$ cat src/rtl/seg7_scan_driver.sv
// ---------------------------------------------------------------------------
// seg7_scan_driver
//   Time-multiplexed driver for a common-anode 7-segment display with
//   NUM_DIGITS digits. Features:
//     * digit scan at SCAN_FREQUENCY (one digit slot per tick)
//     * tear-free double-buffered loads (staging -> shadow at frame boundary)
//     * 16-level PWM brightness within each digit slot
//     * optional leading-zero suppression
//     * optional per-digit blinking, compiled in only when the macro
//       SEG7_BLINK_EN is defined (the blink port always exists)
//   All pin outputs are active-low and registered.
// ---------------------------------------------------------------------------
module seg7_scan_driver #(
  parameter int NUM_DIGITS      = 4,
  parameter int CLOCK_FREQUENCY = 100000000,
  parameter int SCAN_FREQUENCY  = 1000,
  parameter int BLINK_FRAMES    = 125
) (
  input  logic                    clk,
  input  logic                    rst,
  input  logic [4*NUM_DIGITS-1:0] input_hex,
  input  logic [NUM_DIGITS-1:0]   dp_in,
  input  logic                    load,
  input  logic [3:0]              brightness,
  input  logic                    lzs,
  input  logic [NUM_DIGITS-1:0]   blink,
  output logic [NUM_DIGITS-1:0]   an,
  output logic [6:0]              seg,
  output logic                    dp
);

  // -------------------------------------------------------------------------
  // Derived constants
  // -------------------------------------------------------------------------
  localparam int TICK_DIV = CLOCK_FREQUENCY / SCAN_FREQUENCY;
  localparam int TICK_W   = (TICK_DIV > 1) ? $clog2(TICK_DIV) : 1;
  localparam int IDX_W    = (NUM_DIGITS > 1) ? $clog2(NUM_DIGITS) : 1;

  localparam logic [TICK_W-1:0] TICK_LAST = TICK_W'(TICK_DIV - 1);
  localparam logic [TICK_W-1:0] TICK_ONE  = TICK_W'(32'd1);
  localparam logic [IDX_W-1:0]  IDX_LAST  = IDX_W'(NUM_DIGITS - 1);
  localparam logic [IDX_W-1:0]  IDX_ONE   = IDX_W'(32'd1);

  // -------------------------------------------------------------------------
  // Hex digit to active-low segment pattern, bit order {g,f,e,d,c,b,a}
  // -------------------------------------------------------------------------
  function automatic logic [6:0] hex_to_seg(input logic [3:0] value);
    logic [6:0] pattern;
    case (value)
      4'h0:    pattern = 7'h40;
      4'h1:    pattern = 7'h79;
      4'h2:    pattern = 7'h24;
      4'h3:    pattern = 7'h30;
      4'h4:    pattern = 7'h19;
      4'h5:    pattern = 7'h12;
      4'h6:    pattern = 7'h02;
      4'h7:    pattern = 7'h78;
      4'h8:    pattern = 7'h00;
      4'h9:    pattern = 7'h10;
      4'hA:    pattern = 7'h08;
      4'hB:    pattern = 7'h03;
      4'hC:    pattern = 7'h46;
      4'hD:    pattern = 7'h21;
      4'hE:    pattern = 7'h06;
      4'hF:    pattern = 7'h0E;
      default: pattern = 7'h7F;
    endcase
    return pattern;
  endfunction

  // -------------------------------------------------------------------------
  // Internal state
  // -------------------------------------------------------------------------
  logic [TICK_W-1:0]       tick_cnt_r;
  logic                    tick_s;
  logic [IDX_W-1:0]        index_r;
  logic                    frame_s;
  logic [3:0]              pwm_r;

  logic [4*NUM_DIGITS-1:0] staging_hex_r;
  logic [NUM_DIGITS-1:0]   staging_dp_r;
  logic                    pending_r;
  logic [4*NUM_DIGITS-1:0] shadow_hex_r;
  logic [NUM_DIGITS-1:0]   shadow_dp_r;

  logic [NUM_DIGITS-1:0]   blank_lz_s;
  logic [NUM_DIGITS-1:0]   blink_mask_s;
  logic [3:0]              cur_digit_s;
  logic                    cur_dp_s;
  logic                    cur_blank_s;
  logic                    lit_s;
  logic                    show_s;

  logic [NUM_DIGITS-1:0]   an_s;
  logic [6:0]              seg_s;
  logic                    dp_s;

  // -------------------------------------------------------------------------
  // Scan timing
  // -------------------------------------------------------------------------
  assign tick_s  = (tick_cnt_r == TICK_LAST);
  assign frame_s = tick_s && (index_r == IDX_LAST);

  // Tick prescaler: free-running 0..TICK_DIV-1 counter
  always_ff @(posedge clk) begin
    if (rst) begin
      tick_cnt_r <= {TICK_W{1'b0}};
    end else if (tick_s) begin
      tick_cnt_r <= {TICK_W{1'b0}};
    end else begin
      tick_cnt_r <= tick_cnt_r + TICK_ONE;
    end
  end

  // Digit index: advances one slot per tick, wrapping after the last digit
  always_ff @(posedge clk) begin
    if (rst) begin
      index_r <= {IDX_W{1'b0}};
    end else if (tick_s) begin
      if (index_r == IDX_LAST) begin
        index_r <= {IDX_W{1'b0}};
      end else begin
        index_r <= index_r + IDX_ONE;
      end
    end else begin
      index_r <= index_r;
    end
  end

  // PWM phase within a digit slot; realigned to 0 at the start of every slot
  always_ff @(posedge clk) begin
    if (rst) begin
      pwm_r <= 4'h0;
    end else if (tick_s) begin
      pwm_r <= 4'h0;
    end else begin
      pwm_r <= pwm_r + 4'h1;
    end
  end

  // -------------------------------------------------------------------------
  // Double-buffered display data. A load outside a frame boundary is parked
  // in staging (later loads overwrite it) and only promoted to the shadow at
  // the next boundary, so a frame never mixes old and new digits. A load
  // that coincides with the boundary goes straight to the shadow and
  // supersedes anything still pending.
  // -------------------------------------------------------------------------

  // Staging, pending flag and shadow update
  always_ff @(posedge clk) begin
    if (rst) begin
      staging_hex_r <= {(4*NUM_DIGITS){1'b0}};
      staging_dp_r  <= {NUM_DIGITS{1'b0}};
      pending_r     <= 1'b0;
      shadow_hex_r  <= {(4*NUM_DIGITS){1'b0}};
      shadow_dp_r   <= {NUM_DIGITS{1'b0}};
    end else if (load && frame_s) begin
      shadow_hex_r  <= input_hex;
      shadow_dp_r   <= dp_in;
      pending_r     <= 1'b0;
    end else if (load) begin
      staging_hex_r <= input_hex;
      staging_dp_r  <= dp_in;
      pending_r     <= 1'b1;
    end else if (frame_s && pending_r) begin
      shadow_hex_r  <= staging_hex_r;
      shadow_dp_r   <= staging_dp_r;
      pending_r     <= 1'b0;
    end else begin
      pending_r     <= pending_r;
    end
  end

  // -------------------------------------------------------------------------
  // Blink phase (optional)
  // -------------------------------------------------------------------------
`ifdef SEG7_BLINK_EN
  localparam int FC_W = (BLINK_FRAMES > 1) ? $clog2(BLINK_FRAMES) : 1;
  localparam logic [FC_W-1:0] FC_LAST = FC_W'(BLINK_FRAMES - 1);
  localparam logic [FC_W-1:0] FC_ONE  = FC_W'(32'd1);

  logic [FC_W-1:0] frame_cnt_r;
  logic            blink_phase_r;

  // Frame counter: toggles the blink phase every BLINK_FRAMES frames
  always_ff @(posedge clk) begin
    if (rst) begin
      frame_cnt_r   <= {FC_W{1'b0}};
      blink_phase_r <= 1'b0;
    end else if (frame_s) begin
      if (frame_cnt_r == FC_LAST) begin
        frame_cnt_r   <= {FC_W{1'b0}};
        blink_phase_r <= ~blink_phase_r;
      end else begin
        frame_cnt_r   <= frame_cnt_r + FC_ONE;
      end
    end else begin
      frame_cnt_r <= frame_cnt_r;
    end
  end

  // Digits flagged for blinking are blanked during the hidden phase
  always_comb begin
    if (blink_phase_r) begin
      blink_mask_s = blink;
    end else begin
      blink_mask_s = {NUM_DIGITS{1'b0}};
    end
  end
`else
  logic unused_blink_s;
  assign unused_blink_s = ^blink;

  // Blinking not built in: no digit is ever blink-blanked
  always_comb begin
    blink_mask_s = {NUM_DIGITS{1'b0}};
  end
`endif

  // -------------------------------------------------------------------------
  // Pixel decision for the current slot
  // -------------------------------------------------------------------------

  // Leading-zero blanking: walk from the most significant digit down and
  // blank zeros until the first non-zero digit; digit 0 always shows
  always_comb begin
    logic seen_nonzero;
    seen_nonzero = 1'b0;
    blank_lz_s   = {NUM_DIGITS{1'b0}};
    for (int i = NUM_DIGITS - 1; i >= 0; i--) begin
      if (shadow_hex_r[4*i +: 4] != 4'h0) begin
        seen_nonzero = 1'b1;
      end else begin
        seen_nonzero = seen_nonzero;
      end
      blank_lz_s[i] = lzs && !seen_nonzero && (i != 0);
    end
  end

  // Select the shadow digit, decimal point and blank flag for this slot
  always_comb begin
    cur_digit_s = shadow_hex_r[{index_r, 2'b00} +: 4];
    cur_dp_s    = shadow_dp_r[index_r];
    cur_blank_s = blank_lz_s[index_r] | blink_mask_s[index_r];
    lit_s       = (brightness == 4'hF) || (pwm_r < brightness);
    show_s      = lit_s && !cur_blank_s;
  end

  // Next pin values: one active-low anode plus its segments, or all dark
  always_comb begin
    an_s  = {NUM_DIGITS{1'b1}};
    seg_s = 7'h7F;
    dp_s  = 1'b1;
    if (show_s) begin
      for (int i = 0; i < NUM_DIGITS; i++) begin
        an_s[i] = (index_r == IDX_W'(i)) ? 1'b0 : 1'b1;
      end
      seg_s = hex_to_seg(cur_digit_s);
      dp_s  = ~cur_dp_s;
    end else begin
      an_s  = {NUM_DIGITS{1'b1}};
      seg_s = 7'h7F;
      dp_s  = 1'b1;
    end
  end

  // Output pin register: glitch-free pins, all dark during reset
  always_ff @(posedge clk) begin
    if (rst) begin
      an  <= {NUM_DIGITS{1'b1}};
      seg <= 7'h7F;
      dp  <= 1'b1;
    end else begin
      an  <= an_s;
      seg <= seg_s;
      dp  <= dp_s;
    end
  end

endmodule

$ cat config.mk
export PLATFORM = ihp-sg13g2
export DESIGN_NAME = seg7_scan_driver
export DESIGN_NICKNAME = d
export VERILOG_FILES = /design/src/rtl/seg7_scan_driver.sv
export SDC_FILE = /design/constraint.sdc
export NUM_CORES = 1
export LEC_CHECK = 0
export BUFFER_PORTS_ARGS = -buffer_cell sg13g2_buf_2
export CAP_MARGIN = 40
export CORE_UTILIZATION = 63
export CTS_CLUSTER_SIZE = 5
export DETAILED_ROUTE_END_ITERATION = 8
export PLACE_DENSITY = 0.87
export SLEW_MARGIN = 20
export SYNTH_ARGS = -nofsm -noshare
export SYNTH_HDL_FRONTEND = slang
export SYNTH_SLANG_ARGS = --single-unit
$ cat constraint.sdc
create_clock -name clk -period 3.4 [get_ports clk]
set_clock_uncertainty 0.1 [all_clocks]
set_input_delay 0.68 -clock clk [delete_from_list [all_inputs] [get_ports clk]]
set_output_delay 0.68 -clock clk [all_outputs]
set_load 0.005 [all_outputs]
==> results.yml, run 1 <==
sta:
  rsz0062_at_grt: "no"
  finalSetupTns_ns: 0
  period_needed_ns: 1.71
  slew_headroom_pct: 89.8
  hold_viol: 0
  fmax_ghz: 0.586
  timing_worst_slew_pin_value_ns: 0.256
  post-route-period-util_pct: 50.2
  setup_violations: 0
  drv_fanout: 1
  maxSlewViolCount: 0
  holdWs_ns: 0.196
synth:
  synthTopCellsByArea: "dfrbpq_1, nand2_1, a21oi_1, nand2b_1, nor2_1"
  synth_xor_area_share_pct: 4.32
  synth-seq-area-share_pct: 52.8
  synth_cell_type_count: 34
  synth_area_leader_cell: "dfrbpq_1"
  ys_top_cells_by_count: "nand2_1, dfrbpq_1, a21oi_1, nor2_1, nand2b_1"
  synth_compound_area_share_pct: 11.2
  yosysMostFrequentCell: "nand2_1"
  synth-simple-area-share_pct: 24.4
  synth_comb_area_leader: "simple AND/OR/NAND/NOR gates"
  synthFlopType: "dfrbpq_1"
  syn_area_sq_um: 7050
  yosys_warnings: 1
  syn_area_per_cell_sq_um: 16.8
  ys_ff_latch: 76
  netlist_instances: 420
  yosysTopAreaCellShare_pct: 52.8
  muxShareOfSynthArea_pct: 2.96
global_route:
  grt_pass1_wl_microns: 18100
  antenna_found_initial: 0
  grt_pass1_vias: 3102
  grt_overflow: 0
  grt_max_degree: 17
  grt_util_all_layers_pct: 7.97
pwr:
  pwr-share-clk_pct: 30.8
  swShare_pct: 15.0
  p_seq_share_pct: 64.9
  power.density_nw_per_um2: 229
  internal-power_mw: 1.62
  ir_worst_vdd_v: 0.00338
  leakage_nw: 189
  combPwrFrac_pct: 4.4
  p_switching_mw: 0.287
clock_tree:
  clock-sinks: 76
  clk_pin_slew_worst_paths_ns: 0.03
  cts_tree: "built"
  cts_buffers: 17
  cts_max_level: 4
  ctsResizeCount: 0
  cts_root_buf: "buf_4"
  cts_buffer_depth: 2
  clk_latency_ns: 0.34
  cts_setup_buffers: 0
  holdBufCountCts: 0
setup_path:
  reg2reg_to: "seg[5]"
  crit_buf_inv: 3
  cpPeakStageDelay_ns: 0.28
  end_kind: "register"
  cp-startpoint: "index_r[0]"
  startpoint_type: "register"
  required_ns: 3.50
  r2r_setup_slack_ns: 1.69
  path_cells: "buf_1 -> buf_1 -> mux4_1 -> buf_1 -> nand2b_1 -> nand2_1 -> a21o_1 -> nand3_1"
  arrival_ns: 1.81
  cpMaxStageDelayCell: "mux4_1"
  reg2reg_depth: 8
  critPathMaxFanout: 8
  criticalPathCategory: "register to register"
  cp_num_cells: 8
  cp_common_cell: "buf_1"
  cp_top_family: "buffers and inverters"
  timing.rr.start: "index_r[0]"
min_path:
  hold_path_depth: 2
  hold_path_end: "shadow_dp_r[2]"
  hold_path.class: "register to register"
  min-delay-start: "shadow_dp_r[2]"
placed_design:
  dp_hpwl_microns: 8380
  dp.cells: 536
  routabilityCongestion: 0.479
  io_buffers: 39
  placed_area_sq_um: 7890
floorplan:
  taps: 0
  die_h_microns: 141
  core-area_sq_um: 10700
  io_pins: 44
  initial_core_util_pct: 65.7
  die_w_microns: 141
  rows: 27
  die_area_sq_um: 19800
drt:
  wl_microns: 10800
  drt_first_pass_iters: 4
  dr_wl_metal3_microns: 4550
  viasPerCell: 5.55
  drt-metal2-wl_microns: 5850
  dr_total_vias: 3090
  routed-wl-metal4_microns: 409
  drt-initial-drc-count: 182
  wl_per_cell_microns: 19.4
  drc_errors: 0
  antenna_left: 0
run_status:
  violations: "max-fanout violations"
  status: "finished with violations"
layout:
  fin_area_sq_um: 8310
  final_nets: 587
  syn2layout_area_growth_pct: 17.8
  nFillCells: 477
  antenna_cells: 0
  final_layout_size_suffix_gt1_share_pct: 11.0
  stdcell_count: 557
run:
  max_cap_viol_count: 0
per-stage QoR:
step                util, %  setup WS [ns]  power [mW]
floorplan                 -           1.78        1.30
detailed placement     73.6           1.58        1.33
global placement       73.6           1.61        1.33
global route           77.4           1.56        1.98
finish                 77.4           1.69        1.91
CTS                    77.4           1.68        1.92
cell type report:
| cell class | instances | area (sq um) | share of cell area (%) |
|---|---|---|---|
| flip-flops and latches | 76 | 3720 | 44.8 |
| multi-input cells | 310 | 3020 | 36.4 |
| repair buffers | 68 | 564 | 6.79 |
| tie cells | 76 | 552 | 6.64 |
| clock buffers | 17 | 392 | 4.72 |
| inverters | 6 | 32.7 | 0.393 |
| clock inverters | 4 | 21.8 | 0.262 |
worst register-to-register path, stage by stage, from the launching register on:
cell and delay [ns]:
dfrbpq_1 0.24, buf_1 0.20, buf_1 0.22, mux4_1 0.28, buf_1 0.13, nand2b_1 0.14
nand2_1 0.06, a21o_1 0.11, nand3_1 0.09
how the worst max path moves through the flow:
| stage | slack (ns) | end |
|---|---|---|
| 2_1_floorplan | 1.78 | shadow_hex_r[5] |
| 3_3_place_gp | 1.61 | seg[0] |
| 3_5_place_dp | 1.58 | seg[0] |
| 4_1_cts | 1.68 | seg[5] |
| 5_1_grt | 1.56 | seg[5] |
| 6_report | 1.69 | seg[5] |
per-layer routing:
metal   share of wire (%)  up-vias  global-route usage (%)
Metal5                  0        -                       0
Metal3                 42       72                    11.9
Metal1                  -     1685                       -
Metal2                 54     1333                    21.1
Metal4                3.8        0                       0
flip-flops by register name (all words and copies together), names as in the netlist:
name,flops
pwm_r,4
staging_dp_r,4
index_r,2
tick_cnt_r,17
seg,7
shadow_dp_r,4
dp,1
staging_hex_r,16
an,4
pending_r,1
shadow_hex_r,16
power by group through the flow:
stage                     sequential (mW)  clock (mW)  combinational (mW)
after floorplan                      1.25           0              0.0553
after CTS                            1.24       0.603              0.0818
final                                1.24       0.586              0.0833
after global routing                 1.24       0.644              0.0946
after global placement               1.25           0              0.0792
after detailed placement             1.25           0              0.0814
placed cells by master, fill, tap and decap left out, types with 5 or more instances in the layout:
cell type  instances
nand2_1           84
dfrbpq_1          76
tiehi             76
a21oi_1           47
buf_2             39
nor2_1            30
buf_1             29
nand2b_1          28
a22oi_1           17
buf_8             16
nand3_1           13
xnor2_1           11
and2_1            10
inv_1             10
xor2_1            10
o21ai_1            9
nor4_1             7
nor3_1             6
nor2b_1            5
mux4_1             5
nand3b_1           5
logic make-up (layout without fill, tap and decap cells):
family,after synthesis,count (layout)
buffers and inverters,33,95
other,1,76
AND/OR/NAND/NOR,203,203
flip-flops,76,76
AO/OA/AOI/OAI,80,80
multiplexers,6,6
XOR/XNOR,21,21
(Power assumes the default switching activity.)
==> run 2: changes to the inputs <==
--- a/config.mk
+++ b/config.mk
@@ -5,12 +5,13 @@
 export SDC_FILE = /design/constraint.sdc
 export NUM_CORES = 1
 export LEC_CHECK = 0
+export ABC_AREA = 1
 export BUFFER_PORTS_ARGS = -buffer_cell sg13g2_buf_2
 export CAP_MARGIN = 40
-export CORE_UTILIZATION = 63
+export CORE_UTILIZATION = 58
 export CTS_CLUSTER_SIZE = 5
 export DETAILED_ROUTE_END_ITERATION = 8
-export PLACE_DENSITY = 0.87
+export PLACE_DENSITY = 0.82
 export SLEW_MARGIN = 20
 export SYNTH_ARGS = -nofsm -noshare
 export SYNTH_HDL_FRONTEND = slang
==> constraint.sdc (replaced) <==
create_clock -name clk -period 1.7 [get_ports clk]
set_clock_uncertainty 0.1 [all_clocks]
set_input_delay 0.34 -clock clk [delete_from_list [all_inputs] [get_ports clk]]
set_output_delay 0.34 -clock clk [all_outputs]
set_load 0.005 [all_outputs]
==> results.yml, run 2 <==
sta:
  holdWs_ns: 0.0746
  slew_headroom_pct: 90.2
  maxSlewViolCount: 0
  period_needed_ns: 1.58
  rsz0062_at_grt: "yes"
  post-route-period-util_pct: 92.9
  timing_worst_slew_pin_value_ns: 0.245
  hold_viol: 0
  finalWorstSetupSlack_ns: 0.120
  fmax_ghz: 0.633
  finalSetupTns_ns: 0
  setup_violations: 0
  drv_fanout: 1
placed_design:
  dp_slack_ns: 0.0155
  dp_hpwl_microns: 8430
  io_buffers: 39
  placed_area_sq_um: 7630
  routabilityCongestion: 0.477
floorplan:
  rows: 27
  initial_core_util_pct: 60.7
  die_h_microns: 141
  io_pins: 44
  die_w_microns: 141
  core-area_sq_um: 10800
  taps: 0
  die_area_sq_um: 20000
setup_path:
  cpPeakStageDelay_ns: 0.21
  path_cells: "nand2_2 -> nor3_2 -> nand2_2 -> nor4_2 -> nand2_1 -> nand2_1 -> buf_1 -> o21ai_1 -> a21oi_1"
  cp-startpoint: "tick_cnt_r[0]"
  reg2reg_to: "staging_hex_r[9]"
  arrival_ns: 1.68
  reg2reg_depth: 9
  end_kind: "register"
  timing.rr.start: "tick_cnt_r[0]"
  cp-endpoint: "staging_hex_r[9]"
  cpMaxStageDelayCell: "dfrbpq_1"
  criticalPathCategory: "register to register"
  r2r_setup_slack_ns: 0.12
  required_ns: 1.80
  startpoint_type: "register"
  critPathMaxFanout: 8
clock_tree:
  cts_root_buf: "buf_4"
  cts_buffer_depth: 2
  clock-sinks: 76
  clk_latency_ns: 0.33
  cts_max_level: 4
  cts_tree: "built"
  cts_buffers: 17
  clk_pin_slew_worst_paths_ns: 0.03
global_route:
  grt_util_all_layers_pct: 7.84
  grt_pass1_vias: 3068
  grt_max_degree: 17
  antenna_found_initial: 0
  grt_overflow: 0
  grt_pass1_wl_microns: 17900
drt:
  dr_total_vias: 3067
  wl_per_cell_microns: 18.8
  wl_microns: 10800
  drt_first_pass_iters: 4
  drc_errors: 0
  viasPerCell: 5.33
  antenna_left: 0
  drt-initial-drc-count: 185
layout:
  layout_common_cells: "dfrbpq_1, tiehi, o21ai_1"
  reg.largest.list: "tick_cnt_r x17, shadow_hex_r x16, staging_hex_r x16"
  top_register: "tick_cnt_r"
  final_nets: 605
  largest_register_ffs: 17
  fin_area_sq_um: 8070
  antenna_cells: 0
  syn2layout_area_growth_pct: 22.7
  final_layout_size_suffix_gt1_share_pct: 12.3
  nFillCells: 494
synth:
  netlist_instances: 421
  synthFlopType: "dfrbpq_1"
  yosysMostFrequentCell: "dfrbpq_1"
  yosysTopAreaCellShare_pct: 56.7
  synth_cell_type_count: 27
  yosys_warnings: 1
  syn_area_per_cell_sq_um: 15.6
  ys_ff_latch: 76
  synth_area_leader_cell: "dfrbpq_1"
  ys_top_cells_by_count: "dfrbpq_1, o21ai_1, inv_1, nand2_1, a21oi_1"
  synth-seq-area-share_pct: 56.7
  synthTopCellsByArea: "dfrbpq_1, o21ai_1, a21oi_1, nand2_1, nor2_1"
  syn_area_sq_um: 6570
pwr:
  power.density_nw_per_um2: 471
  leakage_nw: 215
  ir_worst_vdd_v: 0.0106
  p_total_mw: 3.80
run:
  max_cap_viol_count: 0
min_path:
  hold_path.class: "input pin to register"
run_status:
  status: "finished with violations"
  violations: "max-fanout violations"
==> run 2: metrics by stage <==
step / instances / util (%)
after CTS: 573 / 74.3
after detailed placement: 552 / 70.4
final: 575 / 74.5
after global placement: 552 / 70.4
after global routing: 575 / 74.5
after floorplan: 496 / -
==> run 2: routing by layer <==
layer / vias up / global-route usage [%] / share of wire [%] / wire (microns)
Metal3: 44 / 11.8 / 41 / 4470
Metal2: 1330 / 20.4 / 56 / 6080
Metal5: - / 0 / 0 / 0
Metal1: 1693 / - / - / -
Metal4: 0 / 0.186 / 2.4 / 255
==> run 2: where the power goes <==
part | internal, mW | switching, mW | total [mW]
combinational | 0.0566 | 0.109 | 0.166
clock | 0.716 | 0.454 | 1.17
sequential | 2.46 | 0.0106 | 2.47
total | 3.23 | 0.574 | 3.80
==> run 2: repair_timing <==
action,CTS,global route
hold buffers,0,0
gates resized for setup,0,2
setup buffers,0,2
endpoints found under the setup margin,0,42
==> run 2: logic make-up (layout without fill, tap and decap cells) <==
| family | count (synthesis) | after routing | share of synthesized area [%] |
|---|---|---|---|
| AND/OR/NAND/NOR | 144 | 144 | 18.5 |
| flip-flops | 76 | 76 | 56.7 |
| AO/OA/AOI/OAI | 127 | 127 | 17.9 |
| other | 1 | 76 | 0.110 |
| XOR/XNOR | 2 | 2 | 0.442 |
| buffers and inverters | 71 | 150 | 6.43 |
==> run 2: critical path: cells and delay by family, from the launching register on <==
family	cells	cell delay, ns
buf+inv	1	0.20
flops	1	0.21
simple gates	6	0.74
compound gates	2	0.19
==> run 2: final cells by class <==
class	count	area, sq um	area share [%]
Sequential cell	76	3720	46.2
Multi-Input combinational cell	273	2420	30.0
Timing Repair Buffer	76	668	8.28
Tie cell	76	552	6.84
Clock buffer	17	392	4.86
Inverter	53	288	3.58
Clock inverter	4	21.8	0.270
==> run 2: worst min-delay path by stage <==
stage / startpoint / slack, ns / cells after the start / to
after floorplan: pwm_r[0] / 0.15 / 1 / pwm_r[0]
after global placement: pwm_r[0] / 0.16 / 1 / pwm_r[0]
after detailed placement: pwm_r[0] / 0.18 / 1 / pwm_r[0]
after CTS: rst / 0.07 / 2 / tick_cnt_r[4]
after global routing: rst / 0.06 / 2 / tick_cnt_r[4]
final: rst / 0.07 / 2 / tick_cnt_r[4]
==> run 3: changes to the inputs <==
--- a/config.mk
+++ b/config.mk
@@ -11,7 +11,7 @@
 export CORE_UTILIZATION = 58
 export CTS_CLUSTER_SIZE = 5
 export DETAILED_ROUTE_END_ITERATION = 8
-export PLACE_DENSITY = 0.82
+export PLACE_DENSITY = 0.83
 export SLEW_MARGIN = 20
 export SYNTH_ARGS = -nofsm -noshare
 export SYNTH_HDL_FRONTEND = slang
==> results.yml, run 3 (synthesis results as in run 2) <==
run_status:
  status: "finished with violations"
  violations: "max-fanout violations"
placed_design:
  routabilityCongestion: 0.472
  dp_hpwl_microns: 8600
  io_buffers: 39
layout:
  reg.largest.list: "tick_cnt_r x17, shadow_hex_r x16, staging_hex_r x16"
  final_common_cell: "tiehi"
  top_register: "tick_cnt_r"
  nFillCells: 489
  final_layout_size_suffix_gt1_share_pct: 14.0
  final_nets: 608
  antenna_cells: 0
  layout_common_cells: "tiehi, dfrbpq_1, o21ai_1"
  syn2layout_area_growth_pct: 23.2
  largest_register_ffs: 17
drt:
  wl_per_cell_microns: 19.3
  viasPerCell: 5.45
  dr_total_vias: 3149
  drc_errors: 0
  drt-initial-drc-count: 259
  drt_first_pass_iters: 4
  wl_microns: 11100
  antenna_left: 0
setup_path:
  arrival_ns: 1.71
  end_kind: "register"
  cp_top_family: "simple AND/OR/NAND/NOR gates"
  reg2reg_to: "shadow_hex_r[15]"
  critPathMaxFanout: 8
  crit_buf_inv: 3
  timing.rr.start: "tick_cnt_r[0]"
  reg2reg_depth: 11
  path_cells: "nand2_2 -> nor3_2 -> nand2_2 -> nor4_2 -> buf_2 -> nand3_1 -> buf_4 -> buf_2 -> nand2_1 -> o21ai_1 -> a21oi_1"
  r2r_setup_slack_ns: 0.09
  criticalPathCategory: "register to register"
  cpPeakStageDelay_ns: 0.20
  startpoint_type: "register"
  required_ns: 1.80
  cpMaxStageDelayCell: "dfrbpq_2"
clock_tree:
  clk_pin_slew_worst_paths_ns: 0.03
  clock-sinks: 76
  cts_buffer_depth: 2
  clk_latency_ns: 0.33
  holdBufCountCts: 0
  cts_root_buf: "buf_4"
  cts_max_level: 4
  cts_buffers: 17
  cts_tree: "built"
floorplan:
  die_h_microns: 141
  io_pins: 44
  rows: 27
  die_area_sq_um: 20000
  core-area_sq_um: 10800
  initial_core_util_pct: 60.7
  die_w_microns: 141
  taps: 0
global_route:
  grt_max_degree: 17
  antenna_found_initial: 0
  grt_util_all_layers_pct: 8.02
  grt_pass1_vias: 3125
  grt_overflow: 0
  grt_pass1_wl_microns: 18300
sta:
  finalSetupTns_ns: 0
  timing_worst_slew_pin_value_ns: 0.263
  hold_viol: 0
  rsz0062_at_grt: "yes"
  maxSlewViolCount: 0
  period_needed_ns: 1.61
  fmax_ghz: 0.622
  drv_fanout: 1
  post-route-period-util_pct: 94.6
  slew_headroom_pct: 89.5
  setup_violations: 0
min_path:
  hold_path_depth: 2
  min-delay-start: "rst"
  hold_path_end: "index_r[0]"
  hold_path.class: "input pin to register"
pwr:
  pwr-share-clk_pct: 30.6
  p_seq_share_pct: 65.0
  p_switching_mw: 0.566
  combPwrFrac_pct: 4.4
  power.density_nw_per_um2: 469
  internal-power_mw: 3.23
  leakage_nw: 214
  ir_worst_vdd_v: 0.0166
  swShare_pct: 14.9
  p_total_mw: 3.80
run:
  max_cap_viol_count: 0
## run 3: cell type report
type                       instances  area [sq um]  share of cell area, %
clock buffer                      17           392                   4.84
sequential                        76          3720                   46.0
multi-input combinational        273          2430                   30.1
inverter                          53           290                   3.58
timing repair buffer              79           684                   8.45
tie                               76           552                   6.81
clock inverter                     4          21.8                  0.269
## run 3: worst max path at each step
stage                   from  slack, ns          endpoint  depth (start not counted)
6_report       tick_cnt_r[0]       0.09  shadow_hex_r[15]                         11
5_1_grt        tick_cnt_r[0]      -0.05    shadow_dp_r[1]                         11
4_1_cts        tick_cnt_r[0]       0.03    shadow_dp_r[1]                         10
3_5_place_dp   tick_cnt_r[0]       0.05    shadow_dp_r[1]                         10
3_3_place_gp   tick_cnt_r[0]       0.10  shadow_hex_r[15]                         10
2_1_floorplan  tick_cnt_r[0]       0.25    tick_cnt_r[16]                          9
## run 3: repair_timing
item,CTS,global route
gates resized for setup,0,13
endpoints found under the setup margin,0,46
setup buffers,0,10
## run 3: metrics by stage
| stage | hold slack [ns] | area [sq um] | utilization (%) | std cells | setup slack, ns |
|---|---|---|---|---|---|
| floorplan | 0.146 | 7120 | - | 496 | 0.250 |
| global placement | 0.160 | 7570 | 70.0 | 547 | 0.104 |
| detailed placement | 0.165 | 7570 | 70.0 | 547 | 0.0470 |
| CTS | 0.0601 | 7990 | 73.8 | 568 | 0.0343 |
| global route | 0.0527 | 8100 | 74.8 | 578 | -0.0522 |
| finish | 0.0701 | 8100 | 74.8 | 578 | 0.0915 |
## run 3: layer usage
metal	wire [microns]	track usage (%)	up-vias	share of wire (%)
Metal2	6090	20.9	1364	55
Metal4	530	0.116	2	4.8
Metal1	-	-	1692	-
Metal3	4500	12.1	91	40
Metal5	25	0	-	0.22
## run 3: worst register-to-register path, delay by kind of cell (launching register included)
kind,cells,stage delay (ns)
compound gates,2,0.16
buf+inv,3,0.37
flops,1,0.20
simple gates,6,0.66
## run 3: power groups by stage
stage	sequential, mW	combinational (mW)	clock (mW)
4_1_cts	2.47	0.163	1.19
3_3_place_gp	2.49	0.155	0
2_1_floorplan	2.49	0.0957	0
6_report	2.47	0.167	1.16
5_1_grt	2.47	0.192	1.26
3_5_place_dp	2.49	0.161	0
